This design was run with modified .lib files in place of the original ASAP7 PDK's. Gate delays, capacitances and power were changed (see the excerpt below), so these are not the results of the original ASAP7. The PDK's .lef, .gds and wire RC files are unchanged.

$ cat src/rtl/store_buffer.sv
// store_buffer: posted-write queue between the MEM stage and the data RAM.
// Stores are queued in a circular FIFO and retire on cycles that no load needs
// the RAM port. Loads forward from the youngest exact match. A load that only
// partially overlaps a queued store stalls until the conflicting stores drain.
module store_buffer #(
  parameter int DEPTH = 4,
  parameter int AW    = 9,
  parameter int DW    = 32
) (
  input  logic                     clk,
  input  logic                     reset,
  input  logic                     st_valid,
  input  logic [AW-1:0]            st_addr,
  input  logic [DW-1:0]            st_data,
  input  logic [1:0]               st_size,
  output logic                     st_ready,
  input  logic                     ld_valid,
  input  logic [AW-1:0]            ld_addr,
  input  logic [1:0]               ld_size,
  input  logic                     ld_se,
  output logic                     ld_hit,
  output logic [DW-1:0]            ld_data,
  output logic                     ld_stall,
  input  logic                     drain_all,
  output logic                     ram_e,
  output logic                     ram_rw,
  output logic [AW-1:0]            ram_a,
  output logic [DW-1:0]            ram_di,
  output logic [1:0]               ram_size,
  output logic                     empty,
  output logic [$clog2(DEPTH):0]   count
);

  localparam int PW = $clog2(DEPTH);
  localparam int CW = PW + 1;

  logic [AW-1:0] addr_q [DEPTH];
  logic [AW-1:0] addr_d [DEPTH];
  logic [DW-1:0] data_q [DEPTH];
  logic [DW-1:0] data_d [DEPTH];
  logic [1:0]    size_q [DEPTH];
  logic [1:0]    size_d [DEPTH];
  logic [PW-1:0] head_q, head_d;
  logic [PW-1:0] tail_q, tail_d;
  logic [CW-1:0] count_q, count_d;

  logic          full;
  logic          push;
  logic          pop;
  logic          match_any;
  logic          match_exact;
  logic [DW-1:0] match_data;
  logic [PW-1:0] idx;
  logic          ext_bit;

  assign full     = (count_q == CW'(DEPTH));
  assign empty    = (count_q == '0);
  assign count    = count_q;
  assign st_ready = !full && !drain_all;
  assign push     = st_valid && st_ready;

  // Scan valid entries oldest to youngest so the last word match wins.
  always_comb begin
    match_any   = 1'b0;
    match_exact = 1'b0;
    match_data  = '0;
    idx         = '0;
    for (int i = 0; i < DEPTH; i++) begin
      idx = head_q + PW'(i);
      if ((CW'(i) < count_q) && (addr_q[idx][AW-1:2] == ld_addr[AW-1:2])) begin
        match_any   = 1'b1;
        match_exact = (addr_q[idx] == ld_addr) && (size_q[idx] == ld_size);
        match_data  = data_q[idx];
      end
    end
  end

  // Forwarded data is truncated to the load size, then sign- or zero-extended.
  always_comb begin
    ld_hit   = ld_valid && match_any && match_exact;
    ld_stall = ld_valid && match_any && !match_exact;
    ld_data  = '0;
    ext_bit  = 1'b0;
    if (ld_hit) begin
      case (ld_size)
        2'b00: begin
          ext_bit = ld_se && match_data[7];
          ld_data = {{(DW-8){ext_bit}}, match_data[7:0]};
        end
        2'b01: begin
          ext_bit = ld_se && match_data[15];
          ld_data = {{(DW-16){ext_bit}}, match_data[15:0]};
        end
        default: ld_data = match_data;
      endcase
    end
  end

  // RAM port arbitration: a non-stalled load reads, otherwise the head drains.
  always_comb begin
    ram_e    = 1'b0;
    ram_rw   = 1'b0;
    ram_a    = '0;
    ram_di   = '0;
    ram_size = '0;
    pop      = 1'b0;
    if (ld_valid && !ld_stall) begin
      ram_e    = 1'b1;
      ram_a    = ld_addr;
      ram_size = ld_size;
    end else if (!empty) begin
      ram_e    = 1'b1;
      ram_rw   = 1'b1;
      ram_a    = addr_q[head_q];
      ram_di   = data_q[head_q];
      ram_size = size_q[head_q];
      pop      = 1'b1;
    end
  end

  // Next-state for the queue: write at tail on push, advance head on pop.
  always_comb begin
    addr_d  = addr_q;
    data_d  = data_q;
    size_d  = size_q;
    head_d  = head_q;
    tail_d  = tail_q;
    count_d = count_q;
    if (push) begin
      addr_d[tail_q] = st_addr;
      data_d[tail_q] = st_data;
      size_d[tail_q] = st_size;
      tail_d         = tail_q + PW'(1);
    end
    if (pop) begin
      head_d = head_q + PW'(1);
    end
    case ({push, pop})
      2'b10:   count_d = count_q + CW'(1);
      2'b01:   count_d = count_q - CW'(1);
      default: count_d = count_q;
    endcase
  end

  // Queue state registers; reset discards everything queued.
  always_ff @(posedge clk or negedge reset) begin
    if (!reset) begin
      for (int i = 0; i < DEPTH; i++) begin
        addr_q[i] <= '0;
        data_q[i] <= '0;
        size_q[i] <= '0;
      end
      head_q  <= '0;
      tail_q  <= '0;
      count_q <= '0;
    end else begin
      addr_q  <= addr_d;
      data_q  <= data_d;
      size_q  <= size_d;
      head_q  <= head_d;
      tail_q  <= tail_d;
      count_q <= count_d;
    end
  end

endmodule

$ cat config.mk
export PLATFORM = asap7
export DESIGN_NAME = store_buffer
export DESIGN_NICKNAME = d
export VERILOG_FILES = /design/src/rtl/store_buffer.sv
export SDC_FILE = /design/constraint.sdc
export NUM_CORES = 1
export LEC_CHECK = 0
export ABC_AREA = 1
export BC_NLDM_LIB_FILES = /design/modified/asap7sc7p5t_AO_RVT_FF_nldm_211120.lib /design/modified/asap7sc7p5t_INVBUF_RVT_FF_nldm_220122.lib /design/modified/asap7sc7p5t_OA_RVT_FF_nldm_211120.lib /design/modified/asap7sc7p5t_SIMPLE_RVT_FF_nldm_211120.lib /design/modified/asap7sc7p5t_SEQ_RVT_FF_nldm_220123.lib
export BUFFER_PORTS_ARGS = -buffer_cell BUFx4_ASAP7_75t_R
export CORE_ASPECT_RATIO = 0.75
export CORE_MARGIN = 2
export CORE_UTILIZATION = 55
export CORNER = BC
export DETAILED_ROUTE_END_ITERATION = 12
export PLACE_DENSITY_LB_ADDON = 0.08
export SLEW_MARGIN = 10
export SYNTH_ARGS = -nofsm -noshare
export SYNTH_HDL_FRONTEND = slang
export SYNTH_SLANG_ARGS = --single-unit
$ cat constraint.sdc
# times in ps, capacitances in fF
create_clock -name clk -period 660 [get_ports clk]
set_input_delay 0 -clock clk [delete_from_list [all_inputs] [get_ports clk]]
set_output_delay 0 -clock clk [all_outputs]
set_load 2 [all_outputs]
$ cat asap7_excerpts/config.mk
# Excerpt of asap7/config.mk
# The design's config.mk overrides what is set with ?=.
export DONT_USE_CELLS          = *x1p*_ASAP7* *xp*_ASAP7*
export DONT_USE_CELLS          += SDF* ICG*
export PLACE_DENSITY ?= 0.60
export MIN_ROUTING_LAYER       ?= M2
export MIN_CLK_ROUTING_LAYER   ?= M4
export MAX_ROUTING_LAYER       ?= M7
$ cat asap7_excerpts/tech.lef
# Excerpt of asap7/lef/asap7_tech_1x_201209.lef
LAYER M2
  TYPE ROUTING ;
  DIRECTION HORIZONTAL ;
  WIDTH 0.018 ;
  PITCH 0.045 0.036 ;
END M2
LAYER M3
  TYPE ROUTING ;
  DIRECTION VERTICAL ;
  PITCH 0.036 ;
  WIDTH 0.018 ;
END M3
LAYER M4
  TYPE ROUTING ;
  DIRECTION HORIZONTAL ;
  PITCH 0.048 ;
  WIDTH 0.024 ;
END M4
LAYER M5
  TYPE ROUTING ;
  DIRECTION VERTICAL ;
  PITCH 0.048 ;
  WIDTH 0.024 ;
END M5
LAYER M6
  TYPE ROUTING ;
  DIRECTION HORIZONTAL ;
  PITCH 0.064 ;
  WIDTH 0.032 ;
END M6
LAYER M7
  TYPE ROUTING ;
  DIRECTION VERTICAL ;
  PITCH 0.064 ;
  WIDTH 0.032 ;
  TYPE ROUTING ;
  DIRECTION VERTICAL ;
END M7
# Excerpt of asap7/lef/asap7sc7p5t_28_R_1x_220121a.lef
SITE asap7sc7p5t
  CLASS CORE ;
  SIZE 0.054 BY 0.270 ;
END asap7sc7p5t
$ cat asap7_excerpts/setRC.tcl
# Excerpt of asap7/setRC.tcl
# Resistance in kohm and capacitance in fF, per um of wire. Final timing uses extracted values instead.
set_layer_rc -layer M2 -resistance 4.62311E-02 -capacitance 1.84542E-01
set_layer_rc -layer M3 -resistance 3.63251E-02 -capacitance 1.53955E-01
set_layer_rc -layer M4 -resistance 2.03083E-02 -capacitance 1.89434E-01
set_layer_rc -layer M5 -resistance 1.93005E-02 -capacitance 1.71593E-01
set_layer_rc -layer M6 -resistance 1.18619E-02 -capacitance 1.76146E-01
set_layer_rc -layer M7 -resistance 1.25311E-02 -capacitance 1.47030E-01
set_wire_rc -signal -resistance 3.23151E-02 -capacitance 1.73323E-01
set_wire_rc -clock -resistance 5.13971E-02 -capacitance 1.44549E-01
$ cat asap7_excerpts/modified/cells.lib
/* modified .lib (not the original values) */
/* Excerpt of the modified library that the flow read. It holds, for a selection of cell families,
   the type with the most total area after synthesis. It also covers part of the worst setup path
   after layout. Delay tables are given for some arcs of that path, cut to the rows and columns near
   its slews and loads. Of an arc's conditions, only those that set its delay on the path are kept.
   The other tables are samples, cut to their first index points. Units and nominal conditions, the
   same in each file, are given once. Everything else is left out. */
/* /design/modified/asap7sc7p5t_AO_RVT_FF_nldm_211120.lib (modified) */
library (asap7sc7p5t_AO_RVT_FF_nldm_211120) {
  delay_model : table_lookup;
  capacitive_load_unit (1,ff);
  leakage_power_unit : "1pW";
  time_unit : "1ps";
  voltage_unit : "1V";
  input_threshold_pct_fall : 50;
  input_threshold_pct_rise : 50;
  nom_voltage : 0.77;
  output_threshold_pct_fall : 50;
  output_threshold_pct_rise : 50;
  slew_lower_threshold_pct_fall : 10;
  slew_lower_threshold_pct_rise : 10;
  slew_upper_threshold_pct_fall : 90;
  slew_upper_threshold_pct_rise : 90;
  lu_table_template (delay_template_7x7_x1) {
    variable_1 : input_net_transition;
    variable_2 : total_output_net_capacitance;
  }
  power_lut_template (power_template_7x7_x1) {
    variable_1 : input_transition_time;
    variable_2 : total_output_net_capacitance;
  }
  cell (AO21x1_ASAP7_75t_R) {
    area : 0.08748;
    leakage_power () {
      value : 86.936;
    }
    pin (Y) {
      direction : output;
      function : "(A1 * A2) + (B)";
      max_capacitance : 46.08;
      timing () {
        related_pin : "B";
        timing_sense : positive_unate;
        timing_type : combinational;
        when : "(!A1 * A2)";
        cell_fall (delay_template_7x7_x1) {
          index_1 ("5, 10");
          index_2 ("0.72, 1.44");
          values ( \
            "18.7324, 21.4611", \
            "20.1259, 22.8567" \
          );
        }
      }
      internal_power () {
        related_pin : "B";
        when : "(!A1 * !A2)";
        rise_power (power_template_7x7_x1) {
          index_1 ("5, 10, 20");
          index_2 ("0.72, 1.44, 2.88");
          values ( \
            "0.137019, 0.143465, 0.149056", \
            "0.13044, 0.135744, 0.14153", \
            "0.126588, 0.131396, 0.137507" \
          );
        }
      }
    }
    pin (A1) {
      direction : input;
      capacitance : 0.78741;
    }
    pin (A2) {
      direction : input;
      capacitance : 0.8054;
    }
    pin (B) {
      direction : input;
      capacitance : 0.805768;
    }
  }
}
/* /design/modified/asap7sc7p5t_INVBUF_RVT_FF_nldm_220122.lib (modified) */
library (asap7sc7p5t_INVBUF_RVT_FF_nldm_211120) {
  lu_table_template (delay_template_7x7_x1) {
    variable_1 : input_net_transition;
    variable_2 : total_output_net_capacitance;
  }
  cell (BUFx2_ASAP7_75t_R) {
    area : 0.0729;
    leakage_power () {
      value : 83.4995;
    }
    pin (Y) {
      direction : output;
      function : "A";
      max_capacitance : 92.16;
    }
    pin (A) {
      direction : input;
      capacitance : 0.617435;
    }
  }
  cell (BUFx3_ASAP7_75t_R) {
    area : 0.08748;
    pin (Y) {
      direction : output;
      function : "A";
      max_capacitance : 92.16;
      timing () {
        related_pin : "A";
        timing_sense : positive_unate;
        timing_type : combinational;
        cell_fall (delay_template_7x7_x1) {
          index_1 ("5, 10, 20, 40, 80, 160, 320");
          index_2 ("23.04, 46.08");
          values ( \
            "29.161, 46.3419", \
            "30.7199, 47.9086", \
            "33.6874, 50.8579", \
            "38.4589, 55.6385", \
            "45.1326, 62.3516", \
            "54.4285, 71.5292", \
            "68.175, 85.3035" \
          );
        }
      }
    }
    pin (A) {
      direction : input;
      capacitance : 0.742059;
    }
  }
  cell (INVx1_ASAP7_75t_R) {
    area : 0.04374;
    leakage_power () {
      value : 59.0353;
    }
    pin (Y) {
      direction : output;
      function : "!A";
      max_capacitance : 46.08;
    }
    pin (A) {
      direction : input;
      capacitance : 0.779436;
    }
  }
  cell (INVx2_ASAP7_75t_R) {
    area : 0.05832;
    pin (Y) {
      direction : output;
      function : "!A";
      max_capacitance : 92.16;
      timing () {
        related_pin : "A";
        timing_sense : negative_unate;
        timing_type : combinational;
        cell_rise (delay_template_7x7_x1) {
          index_1 ("10, 20, 40, 80");
          index_2 ("1.44, 2.88, 5.76, 11.52, 23.04, 46.08");
          values ( \
            "7.09352, 9.63808, 13.9334, 22.5592, 39.6882, 73.8678", \
            "9.33261, 12.7271, 17.898, 26.5199, 43.5562, 77.6769", \
            "12.4051, 16.8947, 23.9109, 34.288, 51.6463, 85.8172", \
            "16.659, 22.7855, 32.1294, 46.169, 67.1716, 101.645" \
          );
        }
      }
    }
    pin (A) {
      direction : input;
      capacitance : 1.50531;
    }
  }
}
/* /design/modified/asap7sc7p5t_OA_RVT_FF_nldm_211120.lib (modified) */
library (asap7sc7p5t_OA_RVT_FF_nldm_211120) {
  lu_table_template (delay_template_7x7_x1) {
    variable_1 : input_net_transition;
    variable_2 : total_output_net_capacitance;
  }
  cell (OA21x2_ASAP7_75t_R) {
    area : 0.10206;
    leakage_power () {
      value : 121.945;
    }
    pin (Y) {
      direction : output;
      function : "(A1 * B) + (A2 * B)";
      max_capacitance : 92.16;
    }
    pin (A1) {
      direction : input;
      capacitance : 0.556521;
    }
    pin (A2) {
      direction : input;
      capacitance : 0.583641;
    }
    pin (B) {
      direction : input;
      capacitance : 0.572689;
    }
  }
  cell (OAI21x1_ASAP7_75t_R) {
    area : 0.11664;
    pin (Y) {
      direction : output;
      function : "(!A1 * !A2) + (!B)";
      max_capacitance : 46.08;
      timing () {
        related_pin : "B";
        timing_sense : negative_unate;
        timing_type : combinational;
        when : "(!A1 * A2)";
        cell_fall (delay_template_7x7_x1) {
          index_1 ("40, 80, 160");
          index_2 ("0.72, 1.44, 2.88, 5.76");
          values ( \
            "9.44206, 11.5489, 15.0985, 20.919", \
            "11.8527, 14.4848, 19.196, 26.7171", \
            "14.8797, 18.4202, 24.4627, 34.3543" \
          );
        }
      }
    }
    pin (A1) {
      direction : input;
      capacitance : 1.11529;
    }
    pin (A2) {
      direction : input;
      capacitance : 0.971028;
    }
    pin (B) {
      direction : input;
      capacitance : 1.241;
    }
  }
}
/* /design/modified/asap7sc7p5t_SIMPLE_RVT_FF_nldm_211120.lib (modified) */
library (asap7sc7p5t_SIMPLE_RVT_FF_nldm_250407) {
  lu_table_template (delay_template_7x7) {
    variable_1 : input_net_transition;
    variable_2 : total_output_net_capacitance;
  }
  power_lut_template (power_template_7x7) {
    variable_1 : input_transition_time;
    variable_2 : total_output_net_capacitance;
  }
  cell (AND2x2_ASAP7_75t_R) {
    area : 0.08748;
    cell_leakage_power : 86.82;
    leakage_power () {
      value : 86.82;
    }
    pin (Y) {
      direction : output;
      function : "(A * B)";
      max_capacitance : 92.16;
      timing () {
        related_pin : "B";
        timing_sense : positive_unate;
        timing_type : combinational;
        cell_fall (delay_template_7x7) {
          index_1 ("80, 160");
          index_2 ("1.44, 2.88");
          values ( \
            "25.823, 27.993", \
            "34.1146, 36.5553" \
          );
        }
      }
    }
    pin (A) {
      direction : input;
      capacitance : 0.582493;
    }
    pin (B) {
      direction : input;
      capacitance : 0.594321;
    }
  }
  cell (NAND2x1_ASAP7_75t_R) {
    area : 0.08748;
    cell_leakage_power : 118.297;
    leakage_power () {
      value : 118.297;
    }
    pin (Y) {
      direction : output;
      function : "(!A) + (!B)";
      max_capacitance : 46.08;
      timing () {
        related_pin : "B";
        timing_sense : negative_unate;
        timing_type : combinational;
        cell_rise (delay_template_7x7) {
          index_1 ("5, 10, 20");
          index_2 ("1.44, 2.88");
          values ( \
            "6.81591, 10.0673", \
            "8.13144, 11.39", \
            "10.5288, 14.1571" \
          );
        }
      }
      internal_power () {
        related_pin : "B";
        rise_power (power_template_7x7) {
          index_1 ("5, 10, 20");
          index_2 ("0.72, 1.44, 2.88");
          values ( \
            "0.277121, 0.302983, 0.326646", \
            "0.252751, 0.275189, 0.301287", \
            "0.244135, 0.257559, 0.275567" \
          );
        }
      }
    }
    pin (A) {
      direction : input;
      capacitance : 1.00345;
    }
    pin (B) {
      direction : input;
      capacitance : 1.00491;
    }
  }
  cell (NOR2x1_ASAP7_75t_R) {
    area : 0.08748;
    cell_leakage_power : 48.6253;
    leakage_power () {
      value : 48.6253;
    }
    pin (Y) {
      direction : output;
      function : "(!A * !B)";
      max_capacitance : 46.08;
      timing () {
        related_pin : "A";
        timing_sense : negative_unate;
        timing_type : combinational;
        cell_rise (delay_template_7x7) {
          index_1 ("5, 10");
          index_2 ("0.72, 1.44, 2.88");
          values ( \
            "9.40427, 12.0226, 17.1436", \
            "11.0935, 13.7954, 18.942" \
          );
        }
      }
    }
    pin (A) {
      direction : input;
      capacitance : 1.06765;
    }
    pin (B) {
      direction : input;
      capacitance : 1.08211;
    }
  }
  cell (OR2x2_ASAP7_75t_R) {
    area : 0.08748;
    cell_leakage_power : 134.567;
    leakage_power () {
      value : 134.567;
    }
    pin (Y) {
      direction : output;
      function : "(A) + (B)";
      max_capacitance : 92.16;
      timing () {
        related_pin : "A";
        timing_sense : positive_unate;
        timing_type : combinational;
        cell_rise (delay_template_7x7) {
          index_1 ("5, 10");
          index_2 ("1.44, 2.88");
          values ( \
            "13.7124, 15.9734", \
            "15.2106, 17.4659" \
          );
        }
      }
    }
    pin (A) {
      direction : input;
      capacitance : 0.780802;
    }
    pin (B) {
      direction : input;
      capacitance : 0.777977;
    }
  }
  cell (TIEHIx1_ASAP7_75t_R) {
    area : 0.04374;
    cell_leakage_power : 1.62591;
    leakage_power () {
      value : 1.62591;
    }
    pin (H) {
      direction : output;
      function : "1";
    }
  }
  cell (XOR2x2_ASAP7_75t_R) {
    area : 0.16038;
    cell_leakage_power : 235.003;
    leakage_power () {
      value : 235.003;
    }
    pin (Y) {
      direction : output;
      function : "(A * !B) + (!A * B)";
      max_capacitance : 92.16;
      timing () {
        related_pin : "A";
        timing_sense : non_unate;
        timing_type : combinational;
        cell_rise (delay_template_7x7) {
          index_1 ("10, 20");
          index_2 ("1.44, 2.88");
          values ( \
            "31.4519, 34.7669", \
            "34.7189, 38.0368" \
          );
        }
      }
    }
    pin (A) {
      direction : input;
      capacitance : 1.04562;
    }
    pin (B) {
      direction : input;
      capacitance : 1.13583;
    }
  }
}
/* /design/modified/asap7sc7p5t_SEQ_RVT_FF_nldm_220123.lib (modified) */
library (asap7sc7p5t_SEQ_RVT_FF_nldm_220123) {
  lu_table_template (delay_template_7x7) {
    variable_1 : input_net_transition;
    variable_2 : total_output_net_capacitance;
  }
  power_lut_template (passive_power_template_7x1) {
    variable_1 : input_transition_time;
  }
  cell (DFFASRHQNx1_ASAP7_75t_R) {
    area : 0.37908;
    leakage_power () {
      value : 291.727;
    }
    pin (QN) {
      direction : output;
      function : "IQN";
      max_capacitance : 46.08;
      timing () {
        related_pin : "CLK";
        timing_sense : non_unate;
        timing_type : rising_edge;
        cell_fall (delay_template_7x7) {
          index_1 ("10, 20");
          index_2 ("2.88, 5.76, 11.52");
          values ( \
            "39.1185, 46.9192, 59.5027", \
            "41.3903, 49.1913, 61.7726" \
          );
        }
      }
    }
    pin (CLK) {
      direction : input;
      capacitance : 0.477994;
      internal_power () {
        when : "(!D * !RESETN * !SETN * !QN)";
        rise_power (passive_power_template_7x1) {
          index_1 ("5, 10");
          values ( \
            "0.471645, 0.464821" \
          );
        }
      }
    }
    pin (D) {
      direction : input;
      capacitance : 0.592258;
    }
    pin (RESETN) {
      direction : input;
      capacitance : 0.762764;
    }
    pin (SETN) {
      direction : input;
      capacitance : 1.10624;
    }
    ff (IQN,IQNN) {
      clear : "!SETN";
      clocked_on : "CLK";
      next_state : "!D";
      preset : "!RESETN";
    }
  }
}
Results with the modified .lib:
== After elaboration in Yosys (flattened, before gate mapping) ==
Cells that the tools add are included.

* Word-level logic and storage cells: 145
* Input port bits: 60
* Bits in registers: 179
* Output and inout port bits: 84

* Order comparisons: 10
* $add $sub $neg: 6
* Eq/ne operators: 16
* Bitwise operators: 5
* Reductions and logical operators: 24
* Mux-type cells: 69

{| class="wikitable"
|+ Operators by type and width
! operator !! number
|-
| 2-to-1 mux 32 bit || 16
|-
| binary-select mux 32 bit (select 2 bit) || 4
|-
| bitwise mux 128 bit || 1
|-
| 2-to-1 mux 9 bit || 11
|-
| binary-select mux 9 bit (select 2 bit) || 4
|-
| demux 32 bit (select 2 bit) || 1
|-
| case mux 32 bit (2 select lines) || 1
|-
| bitwise mux 36 bit || 1
|-
| == test 9 bit || 4
|-
| == test 7 bit || 4
|-
| 2-to-1 mux 2 bit || 11
|-
| demux 9 bit (select 2 bit) || 1
|-
| logical AND 1 bit || 17
|-
| binary-select mux 2 bit (select 2 bit) || 4
|-
| >= comparator 3 bit, second input constant || 5
|-
| inverter 2 -> 3 bit || 5
|-
| 2-to-1 mux 1 bit || 11
|-
| bitwise mux 8 bit || 1
|-
| == test 2 bit || 4
|-
| < comparator 1 x 3 -> 1 bit, first input constant || 2
|-
| < comparator 2 x 3 -> 1 bit, first input constant || 2
|-
| case mux 3 bit (2 select lines) || 1
|-
| adder 2 x 1 -> 2 bit, second input constant || 2
|-
| adder 2 bit, second input constant || 2
|-
| other kinds (11) || 15
|}

== Depth between registers and ports, before layout ==
* Word-level depth: 17
* Mapped depth: 23
* Mapped depth without buffers: 19

== Least setup slack after synthesis ==
No wires, ideal clock.

* Kind: register to register
* From: reg head_q[0]
* To: reg count_q[1] (netlist: count[1])
* Setup time: 11.8 ps
* Data required time: 648.2 ps
* Arrival time: 294.8 ps
* Buffers on the path: 5
* Slack: 353.5 ps
* Stages on the path, launching flop included: 20
* Clock period less this slack: 306.5 ps
* Cells stage by stage: DFFASRHQNx1 > BUFx6f > BUFx6f > BUFx12f > BUFx6f > NAND2x1 > OA21x2 > NAND2x1 > NAND2x1 > XOR2x2 > AND3x1 > NAND2x1 > NAND2x1 > AND2x2 > OAI21x1 > NAND2x2 > BUFx6f > NAND2x2 > NAND3x1 > AND2x2

* Word-level cells in the longest chain between the ends: 17
* Elaborated cells between the ends (all ways): 69
* Classes of those cells: add/sub (3); eq/ne (14); mux (34); bitwise (4); reduce/logical (14)

{| class="wikitable"
|+ Ends and longest elaborated chain
! item !! RTL line !! RTL
|-
| from (decl) || 43 || <nowiki>logic [PW-1:0] head_q, head_d;</nowiki>
|-
| from (signal assigned) || 153 || <nowiki>head_q <= '0;</nowiki>
|-
| from (signal assigned) || 160 || <nowiki>head_q <= head_d;</nowiki>
|-
| adder 2 x 1 -> 2 bit / inverter 2 -> 3 bit (equally long branches) || 69, 70, 72 ||
|-
| inverter 2 -> 3 bit (not written as such), or another cell as far along || 70, 72 ||
|-
| binary-select mux 9 bit (select 2 bit), or another cell as far along || 70, 72 ||
|-
| 2-to-1 mux 9 bit (not written as such) / 2-to-1 mux 2 bit (equally long branches) || 70, 72 ||
|-
| 2-to-1 mux 9 bit (not written as such), or another cell as far along || 70, 72 ||
|-
| == test 9 bit, or another cell as far along || 72 || <nowiki>match_exact = (addr_q[idx] == ld_addr) && (size_q[idx] == ld_size);</nowiki>
|-
| logical AND 1 bit, or another cell as far along || 72 ||
|-
| 2-to-1 mux 1 bit (3 in a row) || 70 || <nowiki>if ((CW'(i) < count_q) && (addr_q[idx][AW-1:2] == ld_addr[AW-1:2])) begin</nowiki>
|-
| zero test 1 bit / logical AND 1 bit (equally long branches) || 81 || <nowiki>ld_stall = ld_valid && match_any && !match_exact;</nowiki>
|-
| logical AND 1 bit (*) || 81 ||
|-
| zero test 1 bit (*) || 107 || <nowiki>if (ld_valid && !ld_stall) begin</nowiki>
|-
| logical AND 1 bit (*) || 107 ||
|-
| 2-to-1 mux 1 bit (*) || 107 ||
|-
| == test 2 x 1 -> 1 bit / == test 2 bit (equally long branches) || 138 || <nowiki>case ({push, pop})</nowiki>
|-
| case mux 3 bit (2 select lines) / nonzero test 2 bit (equally long branches) || - ||
|-
| to (signal assigned) || 162 || <nowiki>count_q <= count_d;</nowiki>
|-
| to (decl) || 45 || <nowiki>logic [CW-1:0] count_q, count_d;</nowiki>
|}

Mark *: on every way between the ends. The rest lies on a longest branch, timed or not. The select of a mux whose other input is x is not followed.
A chain may end at the register's enable or synchronous reset.

== Worst setup path after layout ==
* From: reg head_q[0]
* To: out ld_data[22]

* Word-level cells in the longest chain between the ends: 13
* Elaborated cells between the ends (all ways): 81
* Classes of those cells: add/sub (3); eq/ne (12); mux (50); bitwise (4); reduce/logical (12)

{| class="wikitable"
|+ Ends and longest elaborated chain
! item !! RTL line !! RTL
|-
| adder 2 x 1 -> 2 bit / inverter 2 -> 3 bit (equally long branches) || - ||
|-
| inverter 2 -> 3 bit (not written as such) / binary-select mux 9 bit (select 2 bit) (equally long branches) || 70, 72, 73 ||
|-
| binary-select mux 9 bit (select 2 bit) / 2-to-1 mux 9 bit (equally long branches) || 70, 72 ||
|-
| 2-to-1 mux 9 bit (not written as such) || 70, 72 ||
|-
| 2-to-1 mux 9 bit (not written as such) / == test 7 bit (equally long branches) || 70, 72 ||
|-
| == test 7 bit / logical AND 1 bit (equally long branches) || 70 ||
|-
| logical AND 1 bit, or another cell as far along || 70 ||
|-
| 2-to-1 mux 32 bit / 2-to-1 mux 1 bit (equally long branches) (3 in a row) || 70 ||
|-
| logical AND 1 bit, on equally long branches || 91, 80, 87 ||
|-
| case mux 32 bit (2 select lines) / logical AND 1 bit (equally long branches) || 85, 80 ||
|-
| 2-to-1 mux 32 bit (*) || 84 || <nowiki>if (ld_hit) begin</nowiki>
|-
| to (decl) || 22 || <nowiki>output logic [DW-1:0] ld_data,</nowiki>
|}

Marks and branches as above.

== Use of the excerpt's cells after synthesis ==
{| class="wikitable"
|+ Instances and area
! library cell !! number !! total area (µm²)
|-
| DFFASRHQNx1 || 179 || 67.855
|-
| NAND2x1 || 408 || 35.692
|-
| AO21x1 || 320 || 27.994
|-
| OA21x2 || 185 || 18.881
|-
| OAI21x1 || 125 || 14.580
|-
| AND2x2 || 144 || 12.597
|-
| NOR2x1 || 136 || 11.897
|-
| INVx1 || 211 || 9.229
|-
| BUFx2 || 115 || 8.384
|-
| OR2x2 || 27 || 2.362
|-
| INVx2 || 33 || 1.925
|-
| XOR2x2 || 11 || 1.764
|-
| BUFx3 || 16 || 1.400
|-
| TIEHIx1 || 1 || 0.044
|-
| other types (19) || 215 || 27.731
|-
| all cells || 2126 || 242.334
|}

== Cell delays on the worst setup path of the routed design ==
With extracted wires. A load is pins plus wire; the timer also models wire resistance, so a delay can differ from the table's value at that load.

* Kind: register to output
* Clock arrival at the launching flip-flop: 61.6 ps

{| class="wikitable"
|+ Arc by arc
! library cell !! timing arc !! edge in and out !! wire delay to the input (ps) !! input transition (ps) !! load (fF) !! arc delay (ps) !! arrival at the output (ps)
|-
| DFFASRHQNx1 || CLK -> QN || rise -> fall || 0.0 || 12.7 || 3.72 || 41.9 || 103.5
|-
| BUFx6f || A -> Y || fall -> fall || 0.2 || 25.8 || 110.32 || 38.8 || 142.4
|-
| NAND2x2 || A -> Y || fall -> rise || 14.4 || 116.1 || 16.65 || 49.7 || 206.6
|-
| NAND2x2 || B -> Y || rise -> fall || 1.3 || 65.4 || 46.01 || 43.6 || 251.5
|-
| BUFx3 || A -> Y || fall -> fall || 26.6 || 131.1 || 38.23 || 52.0 || 330.1
|-
| AND2x2 || B -> Y || fall -> fall || 16.7 || 88.8 || 0.88 || 25.9 || 372.6
|-
| AO21x1 || B -> Y || fall -> fall || 0.1 || 7.3 || 1.17 || 21.0 || 393.7
|-
| XOR2x2 || A -> Y || fall -> rise || 0.1 || 13.7 || 1.18 || 32.0 || 425.9
|-
| NAND2x1 || B -> Y || rise -> fall || 0.1 || 10.3 || 1.10 || 5.9 || 431.9
|-
| NAND2x1 || B -> Y || fall -> rise || 0.1 || 7.3 || 1.52 || 7.6 || 439.6
|-
| AND2x2 || B -> Y || rise -> rise || 0.1 || 13.7 || 2.21 || 15.5 || 455.1
|-
| NAND2x1 || B -> Y || rise -> fall || 0.2 || 9.3 || 1.01 || 5.5 || 460.9
|-
| BUFx3 || A -> Y || fall -> fall || 0.1 || 6.8 || 24.45 || 23.5 || 484.5
|-
| INVx2 || A -> Y || fall -> rise || 0.8 || 48.3 || 31.28 || 62.4 || 547.7
|-
| OAI21x1 || B -> Y || rise -> fall || 12.1 || 124.7 || 1.62 || 17.3 || 577.1
|-
| INVx2 || A -> Y || fall -> rise || 0.1 || 22.7 || 0.83 || 8.2 || 585.4
|-
| BUFx4 || A -> Y || rise -> rise || 0.1 || 9.3 || 2.72 || 18.2 || 603.7
|}

* Arrival time: 604.2 ps
* Data required time: 660.0 ps
* Slack: 55.8 ps

Results with the modified .lib:
==> impl_metrics.yaml <==
run_status:
  status: "complete, but fails checks"
  violations: "hold timing"
setup_path:
  r2r_slack_ps: 135
  setup.worst_path.end_class: "output port"
  crit_fanout: 104
  reg2reg_to: "count[1]$_DFFE_PN0P_"
  rr_worst_depth: 19
  worst_r2r_startpoint: "head_q[0]$_DFFE_PN0P_"
  crit_type: "register to output port"
  cp.arrival_ps: 604
  critPathLaunchType: "register"
  worstPathRequired_ps: 660
timing:
  hold_slack_ps: -0.613
  setup_viol_count_final: 0
  rsz0062_at_grt: "no"
  hold_viol_final: 4
  fin_tns_setup_ps: 0
  finalMaxSlewViolations: 0
  fin_crit_ps: 604
  period_share_pct: 91.5
  worstMarginPinSlew_ps: 242
  max_freq_ghz: 1.66
  maxSlewHeadroom_pct: 24.3
  finalClockSkew_ps: 8.50
final_layout:
  regArea_um2: 67.9
  fin_cells: 2706
  drive_gt1_share_pct: 34.0
  multi_input_area_um2: 150
  syn2layout_area_growth_pct: 16.5
  num_antenna_cells: 0
  nets: 2621
  fillers: 2465
drt:
  dr.pass1.iters: 4
  wl_m3_um: 2990
  wl_m4_um: 772
  wl_m2_um: 2300
  drtIter0Drc: 408
  avgRoutedWirePerCell_um: 2.29
  post_drt_via_cell_ratio: 7.39
  wl_um: 6200
  vias: 20000
  final_antenna_net_count: 0
  post-route-drc-count: 0
placed_design:
  placed_cells: 2455
  dp_hpwl_um: 4060
  gp_congestion: 0.579
  port_buffers: 143
cts:
  cts_tree: "done"
  cts_buffers: 17
  clock-root-buffer: "BUFx8"
  ctsLongestPathBuffers: 2
  worstSkewPairLatency_ps: 64
  path_clk_slew_ps: 13
  htreeDepth: 4
  cts.sinks: 179
global_routing:
  grt_pass1_wl_um: 9480
  grt-ovfl-total: 0
  grt_pass1_vias: 17500
  grt_usage_pct: 11.9
  grt_max_degree: 113
floorplanning:
  die_h_um: 22.2
  core_area_um2: 430
  fp.dieArea_um2: 626
  rows: 66
  ios: 144
  die_w_um: 28.2
  start_util_pct: 56.3
job:
  maxCapViolations: 0
power_and_ir_drop:
  p_leak_nw: 212
  power.density_mw_per_mm2: 17600
  peakVddDrop_v: 0.00735
yosys:
  syn_avg_cell_area_um2: 0.114
  yosysTopAreaCell: "DFFASRHQNx1"
  netlist_top_cells_count: "408 x NAND2x1, 320 x AO21x1, 211 x INVx1, 185 x OA21x2, 179 x DFFASRHQNx1"
  ys_top_cells_by_area: "DFFASRHQNx1 28%, NAND2x1 15%, AO21x1 12%"
  yosysTopAreaCellShare_pct: 28.0
  yosysSeqAreaShare_pct: 28.0
  synthArstFlopShare_pct: 100
  netlist_area_um2: 242
  ys_types: 33
  yosys_warnings: 1
  netlist_instances: 2126
  synth_most_common_cell: "NAND2x1"
  ys.flop_type: "DFFASRHQNx1"
  ys_seq_elements: 179
hold_path:
  min-delay-path-class: "primary input to async pin"
[registers in the layout, summed over array words and instances, names as in the netlist]
name    flops
size_q      8
tail_q      2
data_q    128
head_q      2
count       3
addr_q     36
[kinds of logic (layout without fill, tap and decap cells)]
group | count (synthesis) | after routing | share of synthesized area [%]
compound gates | 685 | 685 | 28.3
xor+xnor | 12 | 12 | 0.800
buf+inv | 400 | 670 | 10.1
flops | 179 | 179 | 28.0
other cells | 1 | 179 | 0.0180
simple gates | 849 | 849 | 32.7
[how the worst max path moves through the flow]
stage	from	end	slack [ps]
4_1_cts	head_q[0]$_DFFE_PN0P_	ld_data[22]	69
6_report	head_q[0]$_DFFE_PN0P_	ld_data[22]	56
5_1_grt	head_q[0]$_DFFE_PN0P_	ld_data[22]	31
3_3_place_gp	head_q[0]$_DFFE_PN0P_	ld_data[27]	146
3_5_place_dp	head_q[0]$_DFFE_PN0P_	ld_data[22]	142
2_1_floorplan	head_q[0]$_DFFE_PN0P_	count[1]$_DFFE_PN0P_	353
[power breakdown]
group / internal [mW] / switching [mW] / leakage [nW]
combinational: 1.53 / 1.68 / 171
sequential: 0.979 / 0.183 / 32.5
clock: 0.394 / 0.194 / 7.97
[layer usage]
metal  up-vias  part of all wire (%)  global-route usage [%]
M7           -                     0                       0
M5           0                   2.1                    1.83
M2       11000                    37                    28.3
M4         134                    12                    3.24
M1        7492                     -                       -
M6           0                     0                       0
M3        1336                    48                    24.1
[per-stage QoR]
stage          area (um2)  hold slack [ps]  worst slack [ps]  util, %  power, mW
6_report              282           -0.613              55.8     65.6       4.97
3_5_place_dp          258             21.1               142     60.1       4.26
3_3_place_gp          258             21.0               146     60.1       4.23
4_1_cts               282            0.455              68.9     65.6       4.94
5_1_grt               282            0.528              31.3     65.6       5.11
2_1_floorplan         250            -13.7               353        -       3.97
[placed cells by master (no fill, tap or decap), types with 125 or more instances in the layout]
cell / count
AND2x2: 144
AO21x1: 320
BUFx2: 220
BUFx4: 143
DFFASRHQNx1: 179
INVx1: 209
NAND2x1: 408
NOR2x1: 136
OA21x2: 185
OAI21x1: 125
TIEHIx1: 179
[critical path, cell delays in order, from the launching register on]
cell and delay, ps:
DFFASRHQNx1 42, BUFx6f 39, NAND2x2 50, NAND2x2 44
BUFx3 52, AND2x2 26, AO21x1 21, XOR2x2 32
NAND2x1 6, NAND2x1 8, AND2x2 16, NAND2x1 6
BUFx3 24, INVx2 62, OAI21x1 17, INVx2 8
BUFx4 18
[area by class of cell]
cell class / count / area share, %
Clock buffer: 23 / 2.51
Clock inverter: 9 / 0.284
Inverter: 249 / 4.12
Multi-Input combinational cell: 1546 / 53.1
Sequential cell: 179 / 24.0
Tap cell: 132 / 1.36
Tie cell: 179 / 2.77
Timing Repair Buffer: 389 / 11.8
[repair_timing]
action / in CTS / in global routing
gates resized for setup: 0 / 0
setup buffers: 0 / 0
endpoints found under the hold margin: 259 / 0
hold buffers: 219 / 0
(Power assumes the default switching activity.)
